`src/rtl/fre_meas_sched.sv`:
```
// rtl/fre_meas_sched.sv - time-shares one reciprocal M/N frequency measurer across CH_NUM channels
`timescale 1ns/1ps
module fre_meas_sched #(
    parameter int          CH_NUM     = 4,
    parameter int          CH_W       = $clog2(CH_NUM),
    parameter int          CLR_CYC    = 4,
    parameter int          SETTLE_CYC = 16,
    parameter int          DISCARD_N  = 1,
    parameter logic [31:0] TIMEOUT    = 32'd250_000_000
) (
    input  logic              clk_100M,
    input  logic              rst,
    input  logic              run,
    input  logic [CH_NUM-1:0] ch_en,
    input  logic              req_valid,
    input  logic [CH_W-1:0]   req_ch,
    output logic              req_ready,
    input  logic              irq_in,
    input  logic [31:0]       M_in,
    input  logic [31:0]       N_in,
    output logic [CH_W-1:0]   sel,
    output logic              meas_clr,
    output logic              busy,
    output logic              res_valid,
    output logic [CH_W-1:0]   res_ch,
    output logic [31:0]       res_M,
    output logic [31:0]       res_N,
    output logic              res_to
);

    typedef enum logic [2:0] {
        S_IDLE,
        S_SWITCH,
        S_SETTLE,
        S_DISCARD,
        S_WAIT,
        S_CAPTURE,
        S_NEXT
    } state_t;

    state_t            state_q, state_d;
    logic [CH_W-1:0]   sel_q, sel_d;
    logic [CH_W-1:0]   rr_q, rr_d;
    logic [CH_W-1:0]   rr_pick, rr_idx;
    logic              rr_found;
    logic [15:0]       cnt_q, cnt_d;
    logic [31:0]       to_q, to_d, to_nxt;
    logic [7:0]        disc_q, disc_d, disc_nxt;
    logic              irq_q, irq_fall, timed_out;
    logic              clr_q, busy_q;
    logic              req_ready_q, req_ready_d;
    logic              res_valid_q, res_valid_d;
    logic [CH_W-1:0]   res_ch_q, res_ch_d;
    logic [31:0]       res_m_q, res_m_d, res_n_q, res_n_d;
    logic              res_to_q, res_to_d;

    assign irq_fall  = irq_q & ~irq_in;
    assign to_nxt    = to_q + 32'd1;
    assign timed_out = (to_nxt >= TIMEOUT);
    assign disc_nxt  = disc_q + 8'd1;

    // First enabled channel strictly after the last scanned one, wrapping.
    always_comb begin
        rr_pick  = rr_q;
        rr_found = 1'b0;
        rr_idx   = '0;
        for (int i = 1; i <= CH_NUM; i++) begin
            rr_idx = CH_W'((int'(rr_q) + i) % CH_NUM);
            if (!rr_found && ch_en[rr_idx]) begin
                rr_pick  = rr_idx;
                rr_found = 1'b1;
            end
        end
    end

    always_comb begin
        state_d     = state_q;
        sel_d       = sel_q;
        rr_d        = rr_q;
        cnt_d       = cnt_q;
        to_d        = to_q;
        disc_d      = disc_q;
        req_ready_d = 1'b0;
        res_valid_d = 1'b0;
        res_ch_d    = res_ch_q;
        res_m_d     = res_m_q;
        res_n_d     = res_n_q;
        res_to_d    = res_to_q;
        case (state_q)
            S_IDLE, S_NEXT: begin
                // Host requests do not move the round-robin pointer.
                if (req_valid) begin
                    state_d     = S_SWITCH;
                    sel_d       = req_ch;
                    req_ready_d = 1'b1;
                    cnt_d       = '0;
                end else if (run && rr_found) begin
                    state_d = S_SWITCH;
                    sel_d   = rr_pick;
                    rr_d    = rr_pick;
                    cnt_d   = '0;
                end else begin
                    state_d = S_IDLE;
                end
            end
            S_SWITCH: begin
                if (cnt_q == 16'(CLR_CYC - 1)) begin
                    state_d = S_SETTLE;
                    cnt_d   = '0;
                end else begin
                    cnt_d = cnt_q + 16'd1;
                end
            end
            S_SETTLE: begin
                if (cnt_q == 16'(SETTLE_CYC - 1)) begin
                    state_d = (DISCARD_N == 0) ? S_WAIT : S_DISCARD;
                    to_d    = '0;
                    disc_d  = '0;
                end else begin
                    cnt_d = cnt_q + 16'd1;
                end
            end
            S_DISCARD: begin
                to_d = to_nxt;
                if (timed_out) begin
                    state_d     = S_NEXT;
                    res_valid_d = 1'b1;
                    res_ch_d    = sel_q;
                    res_m_d     = '0;
                    res_n_d     = '0;
                    res_to_d    = 1'b1;
                end else if (irq_fall) begin
                    disc_d = disc_nxt;
                    if (disc_nxt >= 8'(DISCARD_N)) begin
                        state_d = S_WAIT;
                    end
                end
            end
            S_WAIT: begin
                to_d = to_nxt;
                // A gate ending on the timeout cycle is still a valid measurement.
                if (irq_fall) begin
                    state_d = S_CAPTURE;
                end else if (timed_out) begin
                    state_d     = S_NEXT;
                    res_valid_d = 1'b1;
                    res_ch_d    = sel_q;
                    res_m_d     = '0;
                    res_n_d     = '0;
                    res_to_d    = 1'b1;
                end
            end
            S_CAPTURE: begin
                state_d     = S_NEXT;
                res_valid_d = 1'b1;
                res_ch_d    = sel_q;
                res_m_d     = M_in;
                res_n_d     = N_in;
                res_to_d    = 1'b0;
            end
            default: begin
                state_d = S_IDLE;
            end
        endcase
    end

    always_ff @(posedge clk_100M or posedge rst) begin
        if (rst) begin
            state_q     <= S_IDLE;
            sel_q       <= '0;
            rr_q        <= CH_W'(CH_NUM - 1);
            cnt_q       <= '0;
            to_q        <= '0;
            disc_q      <= '0;
            irq_q       <= 1'b0;
            clr_q       <= 1'b1;
            busy_q      <= 1'b0;
            req_ready_q <= 1'b0;
            res_valid_q <= 1'b0;
            res_ch_q    <= '0;
            res_m_q     <= '0;
            res_n_q     <= '0;
            res_to_q    <= 1'b0;
        end else begin
            state_q     <= state_d;
            sel_q       <= sel_d;
            rr_q        <= rr_d;
            cnt_q       <= cnt_d;
            to_q        <= to_d;
            disc_q      <= disc_d;
            irq_q       <= irq_in;
            clr_q       <= (state_d == S_SWITCH);
            busy_q      <= (state_d != S_IDLE);
            req_ready_q <= req_ready_d;
            res_valid_q <= res_valid_d;
            res_ch_q    <= res_ch_d;
            res_m_q     <= res_m_d;
            res_n_q     <= res_n_d;
            res_to_q    <= res_to_d;
        end
    end

    assign sel       = sel_q;
    assign meas_clr  = clr_q;
    assign busy      = busy_q;
    assign req_ready = req_ready_q;
    assign res_valid = res_valid_q;
    assign res_ch    = res_ch_q;
    assign res_M     = res_m_q;
    assign res_N     = res_n_q;
    assign res_to    = res_to_q;

endmodule

```
`config.mk`:
```
export PLATFORM = asap7
export DESIGN_NAME = fre_meas_sched
export DESIGN_NICKNAME = d
export VERILOG_FILES = /design/src/rtl/fre_meas_sched.sv
export SDC_FILE = /design/constraint.sdc
export NUM_CORES = 1
export LEC_CHECK = 0
export BUFFER_PORTS_ARGS = -buffer_cell BUFx2_ASAP7_75t_R
export CORE_MARGIN = 1.5
export CORE_UTILIZATION = 46
export CORNER = TC
export DETAILED_ROUTE_END_ITERATION = 12
export PLACE_DENSITY = 0.72
export SLEW_MARGIN = 25
export SYNTH_ARGS = -nofsm -noshare
export SYNTH_HDL_FRONTEND = slang
export SYNTH_SLANG_ARGS = --single-unit
```
`constraint.sdc`:
```
# times in ps, capacitances in fF
create_clock -name clk_100M -period 530 [get_ports clk_100M]
set_clock_uncertainty 15 [all_clocks]
set_input_delay 0 -clock clk_100M [delete_from_list [all_inputs] [get_ports clk_100M]]
set_output_delay 0 -clock clk_100M [all_outputs]
set_load 1 [all_outputs]
```
==> summary.txt, run 1 <==
Synth
  • Synth cell types: 32
  • Syn Area/Cell: 0.139 sq um
  • Post-Synthesis Cells: 752
  • Yosys warns: 1
  • Post-synthesis cell area: 104 sq um
  • Sequential share of the synthesized area: 49.0%
  • Post-synthesis register bit count: 135

CTS
  • Clk root buf: BUFx4
  • TritonCTS clock tree: done
  • # H-tree levels: 4
  • Post-CTS Hold Buffers: 230
  • Clk Latency, worst-skew pair: 84 ps
  • Clock tree buffer depth: 2
  • Post CTS Setup Buffer Count: 0
  • Sink Count: 135
  • Clock transition at the registers of the reported paths: 19 ps
  • TritonCTS buffer count: 17

Cells and area
  • Share of cells above drive strength 1: 46.7%
  • Multi-input combinational cell area: 44.4 sq um
  • Total Nets Final: 1451
  • N_diodes: 0
  • Most frequent cells in the layout: BUFx2 (500), DFFASRHQNx1 (135), TIEHIx1 (135)
  • Commonest non-fill, non-tap cell in the layout: BUFx2
  • Finished layout cell area: 154 sq um
  • Final std cells w/o fill: 1499
  • Flip-flop and latch area: 51.2 sq um
  • FILL cells: 948
  • Area grow syn2layout: 47.6%

GRT
  • Total GRT Usage: 9.07%
  • Largest net degree at the start of global routing: 93
  • GR Overflow Total: 0
  • First-pass GRT wire length: 3970 microns
  • Vias in the first global route: 8233

Setup path
  • Setup crit end kind: flop
  • Flop2flop setup slack: 16 ps
  • Crit path to: res_N[20]
  • Data arrival, critical path: 564 ps
  • Critical path class: reg2reg
  • Critical Path RT: 579 ps
  • CP Cell Sequence: OR5x1 -> OR4x1 -> OA21x2 -> OA211x2 -> AO221x1 -> AOI22x1 -> BUFx6f -> AND3x1 -> AO21x1 -> BUFx2
  • Critical-path top delay cell: DFFASRHQNx1
  • FF-to-FF Start: to_q[3]
  • Setup crit start kind: flop
  • Worst Reg2Reg Path Length in Cells: 10
  • Largest stage delay on the critical path: 72 ps
  • R2r endpoint: res_N[20]
  • Worst Setup SP: to_q[3]
  • Largest fanout on the critical path: 46

Pwr
  • Pleak: 0.116 uW
  • Pwr Total: 1430 uW
  • Power density of the placed cells: 9260 mW/mm^2
  • Peak VDD IR: 3.65 mV

Timing
  • F_max: 1.94 GHz
  • Worst Max-Slew Pin Slew: 194 ps
  • RSZ-0062 raised after global routing: no
  • Slew margin rel.: 39.5%
  • Hold WS: 6.54 ps
  • Period utilization: 97.1%
  • Final setup violation count: 0
  • Slew Limit Fails: 0
  • Fin Setup TNS: 0 ps
  • Final min period: 514 ps
  • Hold Violations, Final: 0

Routing
  • Final wirelength: 3050 microns
  • Detailed-route DRC error count: 0
  • Avg WL per Cell: 2.03 microns
  • Vias: 10000
  • DR vias/cell: 6.69
  • First-pass DRT Iterations: 4
  • Final antenna-violating net count: 0
  • DRT iter0 DRCs: 318

Hold path
  • Hold Path Class: in2reg

Floorplanning
  • DIE AREA: 326 sq um
  • Die width: 18.1 microns
  • Initial Util: 46.8%
  • Die height: 18.1 microns
  • IO Pins: 148
  • Std cell rows: 55
  • Core Region: 223 sq um

Placement
  • Global placement routability congestion: 0.542
  • Dpl hpwl: 1530 microns
  • Placed cell count: 1113
  • Port buffer count: 147
  • Placement Cell Area: 122 sq um

Job
  • Max-cap check violation count: 0

Run status
  • Status: finished, final reports clean
worst min path at each step:
| stage | cells past startpoint | slack (ps) | from | to |
|---|---|---|---|---|
| global route | 7 | 3 | M_in[2] | res_M[2] |
| floorplan | 0 | -25 | irq_in | irq_q |
| finish | 7 | 7 | M_in[2] | res_M[2] |
| CTS | 5 | -32 | M_in[1] | res_M[1] |
| global placement | 1 | -7 | irq_in | irq_q |
| detailed placement | 1 | -7 | irq_in | irq_q |
area by class of cell:
type | count | area share, %
tap | 110 | 2.08
clock inverter | 14 | 1.72
multi-input combinational | 453 | 28.8
clock buffer | 18 | 2.30
tie | 135 | 3.83
sequential | 135 | 33.2
inverter | 120 | 3.44
timing repair buffer | 514 | 24.6
report_power, final:
group	leakage, uW	total, uW	internal (uW)	switching, uW
registers	0.0212	420	365	54.9
clock network	0.00733	305	157	149
logic	0.0874	701	369	332
registers in the layout, indices dropped and copies added, names as in the netlist:
name       count
req_ready      1
busy           1
res_M         32
sel            2
cnt_q         16
irq_q          1
meas_clr       1
res_ch         2
disc_q         8
res_N         32
state_q        3
res_valid      1
res_to         1
rr_q           2
to_q          32
stage by stage:
stage          util (%)  setup slack, ps
4_1_cts            65.1             32.9
3_5_place_dp       54.7             41.7
5_1_grt            69.1             5.74
3_3_place_gp       54.7             45.0
2_1_floorplan         -             80.8
6_report           69.1             15.5
logic make-up after synthesis:
family / count (synthesis) / share of synthesized area [%]
AOI/OAI and AO/OA: 203 / 19.7
DFF: 135 / 49.0
and+or+nand+nor: 240 / 21.3
xor gates and xnor gates: 10 / 1.54
other: 1 / 0.0419
buffers and inverters: 163 / 8.39
worst max-delay path: cells and delay by family, from the launching register on:
kind | cells | cell delay, ps
AND/OR/NAND/NOR | 3 | 180
AO/OA/AOI/OAI | 5 | 154
flip-flops | 1 | 72
buffers and inverters | 2 | 54
cell usage after synthesis:
cell	number	share of area, %
INVx1	120	5.0
AO21x1	91	7.6
AO32x1	9	1.0
AND4x1	14	1.4
OAI21x1	31	3.5
AND2x2	11	0.92
OR5x1	8	0.89
BUFx2	37	2.6
BUFx3	1	0.084
TIEHIx1	1	0.042
NAND3x1	2	0.31
AND3x1	83	7.0
XNOR2x2	5	0.77
AOI21x1	3	0.34
AO22x2	1	0.14
NOR2x1	26	2.2
XOR2x2	5	0.77
OR2x2	20	1.7
AOI22x1	2	0.28
BUFx6f	5	0.70
AO21x2	20	2.0
NAND2x1	19	1.6
OA21x2	31	3.0
AND5x1	2	0.22
OR3x1	27	2.3
DFFASRHQNx1	135	49
OA211x2	8	0.89
NAND2x2	1	0.14
NOR3x1	3	0.46
AO221x1	5	0.70
OR4x1	24	2.3
AO22x1	2	0.25
metal layers:
metal  part of all wire [%]  GRT usage (%)  vias to the layer above  wire length (microns)
M1                        -              -                     3681                      -
M2                       33           21.8                     5330                    992
M3                       51           18.4                      899                   1560
M4                       12           1.78                      118                    366
M5                      4.2           2.35                        0                    128
M6                        0              0                        0                      0
M7                        0              0                        -                      0
(Power assumes the default switching activity.)
==> run 2, diff against run 1 <==
--- a/config.mk
+++ b/config.mk
@@ -11,6 +11,7 @@
 export CORNER = TC
 export DETAILED_ROUTE_END_ITERATION = 12
 export PLACE_DENSITY = 0.72
+export REMOVE_ABC_BUFFERS = 1
 export SLEW_MARGIN = 25
 export SYNTH_ARGS = -nofsm -noshare
 export SYNTH_HDL_FRONTEND = slang
==> summary.txt, run 2 (synthesis results as in run 1) <==
Cells and area
  • Share of cells above drive strength 1: 46.6%
  • Final std cells w/o fill: 1495
  • FILL cells: 928
  • N_diodes: 0
  • Flip-flop and latch area: 51.2 sq um
  • Layout Utilization: 68.5%
  • Most frequent cells in the layout: BUFx2 (499), DFFASRHQNx1 (135), TIEHIx1 (135)
  • Total Nets Final: 1448
  • Multi-input combinational cell area: 44.4 sq um
  • Commonest non-fill, non-tap cell in the layout: BUFx2
  • Area grow syn2layout: 46.2%

Timing
  • Period utilization: 101%
  • F_max: 1.86 GHz
  • Hold Violations, Final: 0
  • Final setup violation count: 18
  • Final setup margin: -6.98 ps
  • Final min period: 537 ps
  • Worst Max-Slew Pin Slew: 197 ps
  • Slew Limit Fails: 0
  • Slew margin rel.: 38.5%
  • Hold WS: 4.60 ps

CTS
  • Clk Latency, worst-skew pair: 85 ps
  • Clk root buf: BUFx4
  • TritonCTS clock tree: done
  • # H-tree levels: 4
  • Clock transition at the registers of the reported paths: 16 ps
  • Post-CTS Hold Buffers: 229
  • Sink Count: 135
  • Clock tree buffer depth: 2
  • Post CTS Setup Buffer Count: 0
  • TritonCTS buffer count: 17

Setup path
  • Flop2flop setup slack: -7 ps
  • Worst Reg2Reg Path Length in Cells: 10
  • Setup crit start kind: flop
  • Critical path class: reg2reg
  • FF-to-FF Start: to_q[3]
  • Worst Setup SP: to_q[3]
  • Crit path to: res_N[31]
  • Data arrival, critical path: 587 ps
  • R2r endpoint: res_N[31]
  • Setup crit end kind: flop
  • Largest fanout on the critical path: 68
  • Critical Path RT: 580 ps

GRT
  • Vias in the first global route: 8180
  • Total GRT Usage: 9.37%
  • First-pass GRT wire length: 4060 microns
  • Largest net degree at the start of global routing: 69
  • GR Overflow Total: 0

Routing
  • Final antenna-violating net count: 0
  • Detailed-route DRC error count: 0
  • DRT iter0 DRCs: 306
  • Final wirelength: 3130 microns
  • Avg WL per Cell: 2.09 microns
  • DR vias/cell: 6.81
  • First-pass DRT Iterations: 4
  • Vias: 10200

Run status
  • Status: finished, violations left
  • Failing checks: setup timing

Pwr
  • Power density of the placed cells: 9300 mW/mm^2
  • Pwr Total: 1420 uW
  • Peak VDD IR: 3.75 mV
  • Pleak: 0.115 uW

Placement
  • Dpl hpwl: 1570 microns
  • Placed cell count: 1112
  • Post-place setup slack: 39.7 ps
  • Global placement routability congestion: 0.546
  • Port buffer count: 147

Job
  • Max-cap check violation count: 0

Floorplanning
  • Die height: 18.1 microns
  • DIE AREA: 326 sq um
  • Initial Util: 46.8%
  • Core Region: 223 sq um
  • Std cell rows: 55
  • Die width: 18.1 microns
  • IO Pins: 148

Hold path
  • Hold Path Class: in2reg
[run 2: worst min path at each step]
| stage | depth (start not counted) | end | slack, ps | start |
|---|---|---|---|---|
| 6_report | 7 | res_N[30] | 5 | N_in[30] |
| 5_1_grt | 7 | res_N[26] | 0.8 | N_in[26] |
| 4_1_cts | 5 | res_M[6] | -31 | M_in[6] |
| 3_5_place_dp | 1 | irq_q | -7 | irq_in |
| 3_3_place_gp | 1 | irq_q | -7 | irq_in |
| 2_1_floorplan | 0 | irq_q | -25 | irq_in |
[run 2: worst max-delay path, stage by stage, from the launching register on]
cell         delay [ps]
DFFASRHQNx1          71
OR5x1                71
OR4x1                71
OA21x2               38
OA211x2              37
AO221x1              34
AOI22x1              20
BUFx10               32
AND3x1               42
AO21x1               20
BUFx2                20
[run 2: layout make-up]
class,count,share of cell area (%)
well taps,110,2.10
clock buffers,19,2.39
flip-flops and latches,135,33.5
multi-input cells,453,29.1
tie cells,135,3.87
repair buffers,511,24.7
clock inverters,12,0.907
inverters,120,3.47
[run 2: routing by layer]
metal,routed length [microns],GRT usage (%)
M2,1010,22.8
M3,1540,18.1
M4,469,2.93
M5,104,2.20
M6,0,0
M7,1,0
[run 2: report_power, final]
part           switching [uW]  total, uW  internal (uW)  leakage (uW)
Clock                     135        289            154       0.00684
Combinational             340        709            369        0.0870
Sequential               55.9        421            365        0.0212
[run 2: metrics by stage]
step	area (sq um)	setup TNS [ps]
2_1_floorplan	107	-4934
3_3_place_gp	122	0
4_1_cts	144	0
5_1_grt	153	-8.37
3_5_place_dp	122	0
6_report	153	-43.0
==> run 3, diff against run 2 <==
--- a/config.mk
+++ b/config.mk
@@ -5,12 +5,13 @@
 export SDC_FILE = /design/constraint.sdc
 export NUM_CORES = 1
 export LEC_CHECK = 0
+export ABC_AREA = 1
 export BUFFER_PORTS_ARGS = -buffer_cell BUFx2_ASAP7_75t_R
 export CORE_MARGIN = 1.5
 export CORE_UTILIZATION = 46
 export CORNER = TC
 export DETAILED_ROUTE_END_ITERATION = 12
-export PLACE_DENSITY = 0.72
+export PLACE_DENSITY = 0.71
 export REMOVE_ABC_BUFFERS = 1
 export SLEW_MARGIN = 25
 export SYNTH_ARGS = -nofsm -noshare
==> summary.txt, run 3 <==
Run status
  • Status: finished, violations left
  • Failing checks: hold timing

CTS
  • TritonCTS buffer count: 17
  • Clk root buf: BUFx4
  • TritonCTS clock tree: done
  • # H-tree levels: 4
  • Clk Latency, worst-skew pair: 87 ps
  • Clock tree buffer depth: 2
  • Clock transition at the registers of the reported paths: 17 ps
  • Sink Count: 135

Routing
  • Final antenna-violating net count: 0
  • DRT iter0 DRCs: 194
  • Final wirelength: 3500 microns
  • Avg WL per Cell: 2.13 microns
  • Vias: 10500
  • First-pass DRT Iterations: 4
  • Detailed-route DRC error count: 0
  • DR vias/cell: 6.38

Timing
  • Hold Violations, Final: 2
  • Slew Limit Fails: 0
  • Slew margin rel.: 26.5%
  • Final setup violation count: 0
  • Worst Max-Slew Pin Slew: 235 ps
  • Hold WS: -1.17 ps
  • Period utilization: 100%
  • Final min period: 530 ps
  • F_max: 1.89 GHz

Cells and area
  • Final std cells w/o fill: 1647
  • N_diodes: 0
  • Most frequent cells in the layout: BUFx2 (513), INVx1 (228), DFFASRHQNx1 (135), TIEHIx1 (135), NOR2x1 (103)
  • Total Nets Final: 1595
  • FILL cells: 1026
  • Share of cells above drive strength 1: 40.4%
  • Area grow syn2layout: 45.9%
  • Finished layout cell area: 167 sq um
  • Commonest non-fill, non-tap cell in the layout: BUFx2

Floorplanning
  • Std cell rows: 57
  • Initial Util: 47.4%
  • Die height: 18.8 microns
  • IO Pins: 148
  • DIE AREA: 353 sq um
  • Die width: 18.8 microns
  • Core Region: 242 sq um

Setup path
  • Critical Path RT: 583 ps
  • FF-to-FF Start: to_q[16]
  • CP dominant cell by count: NOR2x1
  • Setup crit start kind: flop
  • CP Cell Sequence: NOR2x1 -> NAND2x1 -> NOR2x1 -> NAND3x1 -> XOR2x2 -> INVx1 -> NOR2x1 -> NAND2x1 -> OAI21x1 -> OAI21x1 -> NAND2x2 -> BUFx10 -> OAI22x1 -> BUFx2
  • Worst Setup SP: to_q[16]
  • Largest stage delay on the critical path: 90 ps
  • Critical path class: reg2reg
  • Largest fanout on the critical path: 32
  • Critical-path top delay cell: DFFASRHQNx1
  • Setup crit end kind: flop
  • Data arrival, critical path: 583 ps

GRT
  • Global Route M2 Usage: 20.4%
  • Largest net degree at the start of global routing: 82
  • GR Overflow Total: 0
  • Top Usage Layer GRT: M3
  • First-pass GRT wire length: 4500 microns
  • Total GRT Usage: 9.94%
  • M3 Resource Use GR: 22.3%
  • M4 GRT Util: 2.29%
  • Vias in the first global route: 9176

Synth
  • Yosys warns: 1
  • Post-synthesis cell area: 115 sq um
  • Synth cell types: 30
  • Synth top area cells: DFFASRHQNx1 (45%), OAI22x1 (9.3%), INVx1 (8.8%)
  • Main synth FF type: DFFASRHQNx1
  • Sequential share of the synthesized area: 44.7%
  • Synth cell count leaders: INVx1 (230), DFFASRHQNx1 (135), NOR2x1 (103)
  • Cell taking the most area after synthesis: DFFASRHQNx1
  • Post-Synthesis Cells: 860
  • Synth async-reset ratio: 100%
  • Synth top area share: 44.7%
  • Count leader, synth: INVx1
  • Post-synthesis register bit count: 135
  • Syn Area/Cell: 0.133 sq um

Placement
  • Dpl hpwl: 1800 microns
  • Placed cell count: 1240
  • Global placement routability congestion: 0.577
  • Placement Cell Area: 133 sq um
  • Port buffer count: 147

Pwr
  • Power density of the placed cells: 8520 mW/mm^2
  • Pleak: 0.119 uW
  • Peak VDD IR: 4.38 mV

Hold path
  • Worst hold start: ch_en[0]
  • Hold Path Class: in2reg

Job
  • Max-cap check violation count: 0
==> run 3: cell types whose count changed in the layout (fill, tap and decap cells not counted), moves of 21 or more <==
cell and change:
OAI22x1 +73, NAND2x1 +65, INVx1 +109, NOR2x1 +77, AO21x1 -62, AND3x1 -69, OA21x2 -21
==> run 3: critical path, delay by kind of cell, from the launching register on <==
| family | cells | cell delay (ps) |
|---|---|---|
| simple gates | 7 | 182 |
| flops | 1 | 90 |
| buf+inv | 3 | 82 |
| compound gates | 3 | 78 |
| xor+xnor | 1 | 40 |
==> run 3: path summary, 6_finish.rpt <==
kind	to	slack (ps)	depth (start not counted)
worst max-delay path	res_N[21]	0.03	14
worst min-delay path	sel[1]	-1	8
worst max register to register	res_N[21]	0.03	14
worst min register to register	res_ch[0]	42	1
max in group asynchronous	req_ready	396	9
min in group asynchronous	rr_q[0]	8	8
==> run 3: area by class of cell <==
class,instances,area (sq um),share of cell area (%)
Sequential cell,135,51.2,30.6
Inverter,230,10.1,6.06
Clock buffer,20,3.82,2.29
Tap cell,114,3.32,1.99
Clock inverter,12,2.17,1.30
Multi-Input combinational cell,467,50.9,30.5
Tie cell,135,5.90,3.53
Timing Repair Buffer,534,39.6,23.7
==> run 3: report_power, final <==
group | total (uW) | leakage (uW) | internal, uW | switching [uW]
combinational | 626 | 0.0898 | 309 | 317
sequential | 488 | 0.0219 | 393 | 94.5
clock | 310 | 0.00731 | 163 | 146
==> run 3: what timing repair did <==
| item | 4_1_cts | 5_1_grt |
|---|---|---|
| gates resized for setup | 0 | 1 |
| endpoints found under the hold margin | 165 | 156 |
| setup buffers | 0 | 9 |
| endpoints found under the setup margin | 0 | 49 |
| hold buffers | 258 | 108 |
==> run 3: cells by family after synthesis <==
logic type / synth area share (%)
AND/OR/NAND/NOR: 21.9
buffers and inverters: 10.8
AO/OA/AOI/OAI: 19.8
flip-flops: 44.7
XOR/XNOR: 2.80
other: 0.0382
==> run 3: per-layer routing <==
layer,share of wire (%),routed length [microns]
M7,0,0
M6,0,0
M5,5.6,196
M4,9.9,348
M3,55,1940
M2,29,1020
==> run 3: through the flow <==
step	util (%)	power, uW	hold WS (ps)	worst slack (ps)	TNS (ps)
after detailed placement	55.2	939	-7.68	37.4	0
after floorplan	-	785	-25.4	-279	-18510
final	69.1	1420	-1.17	0.0276	0
after CTS	65.4	1350	-78.6	15.3	0
after global placement	55.2	933	-7.68	45.9	0
after global routing	69.1	1460	-1.38	-9.14	-81.4
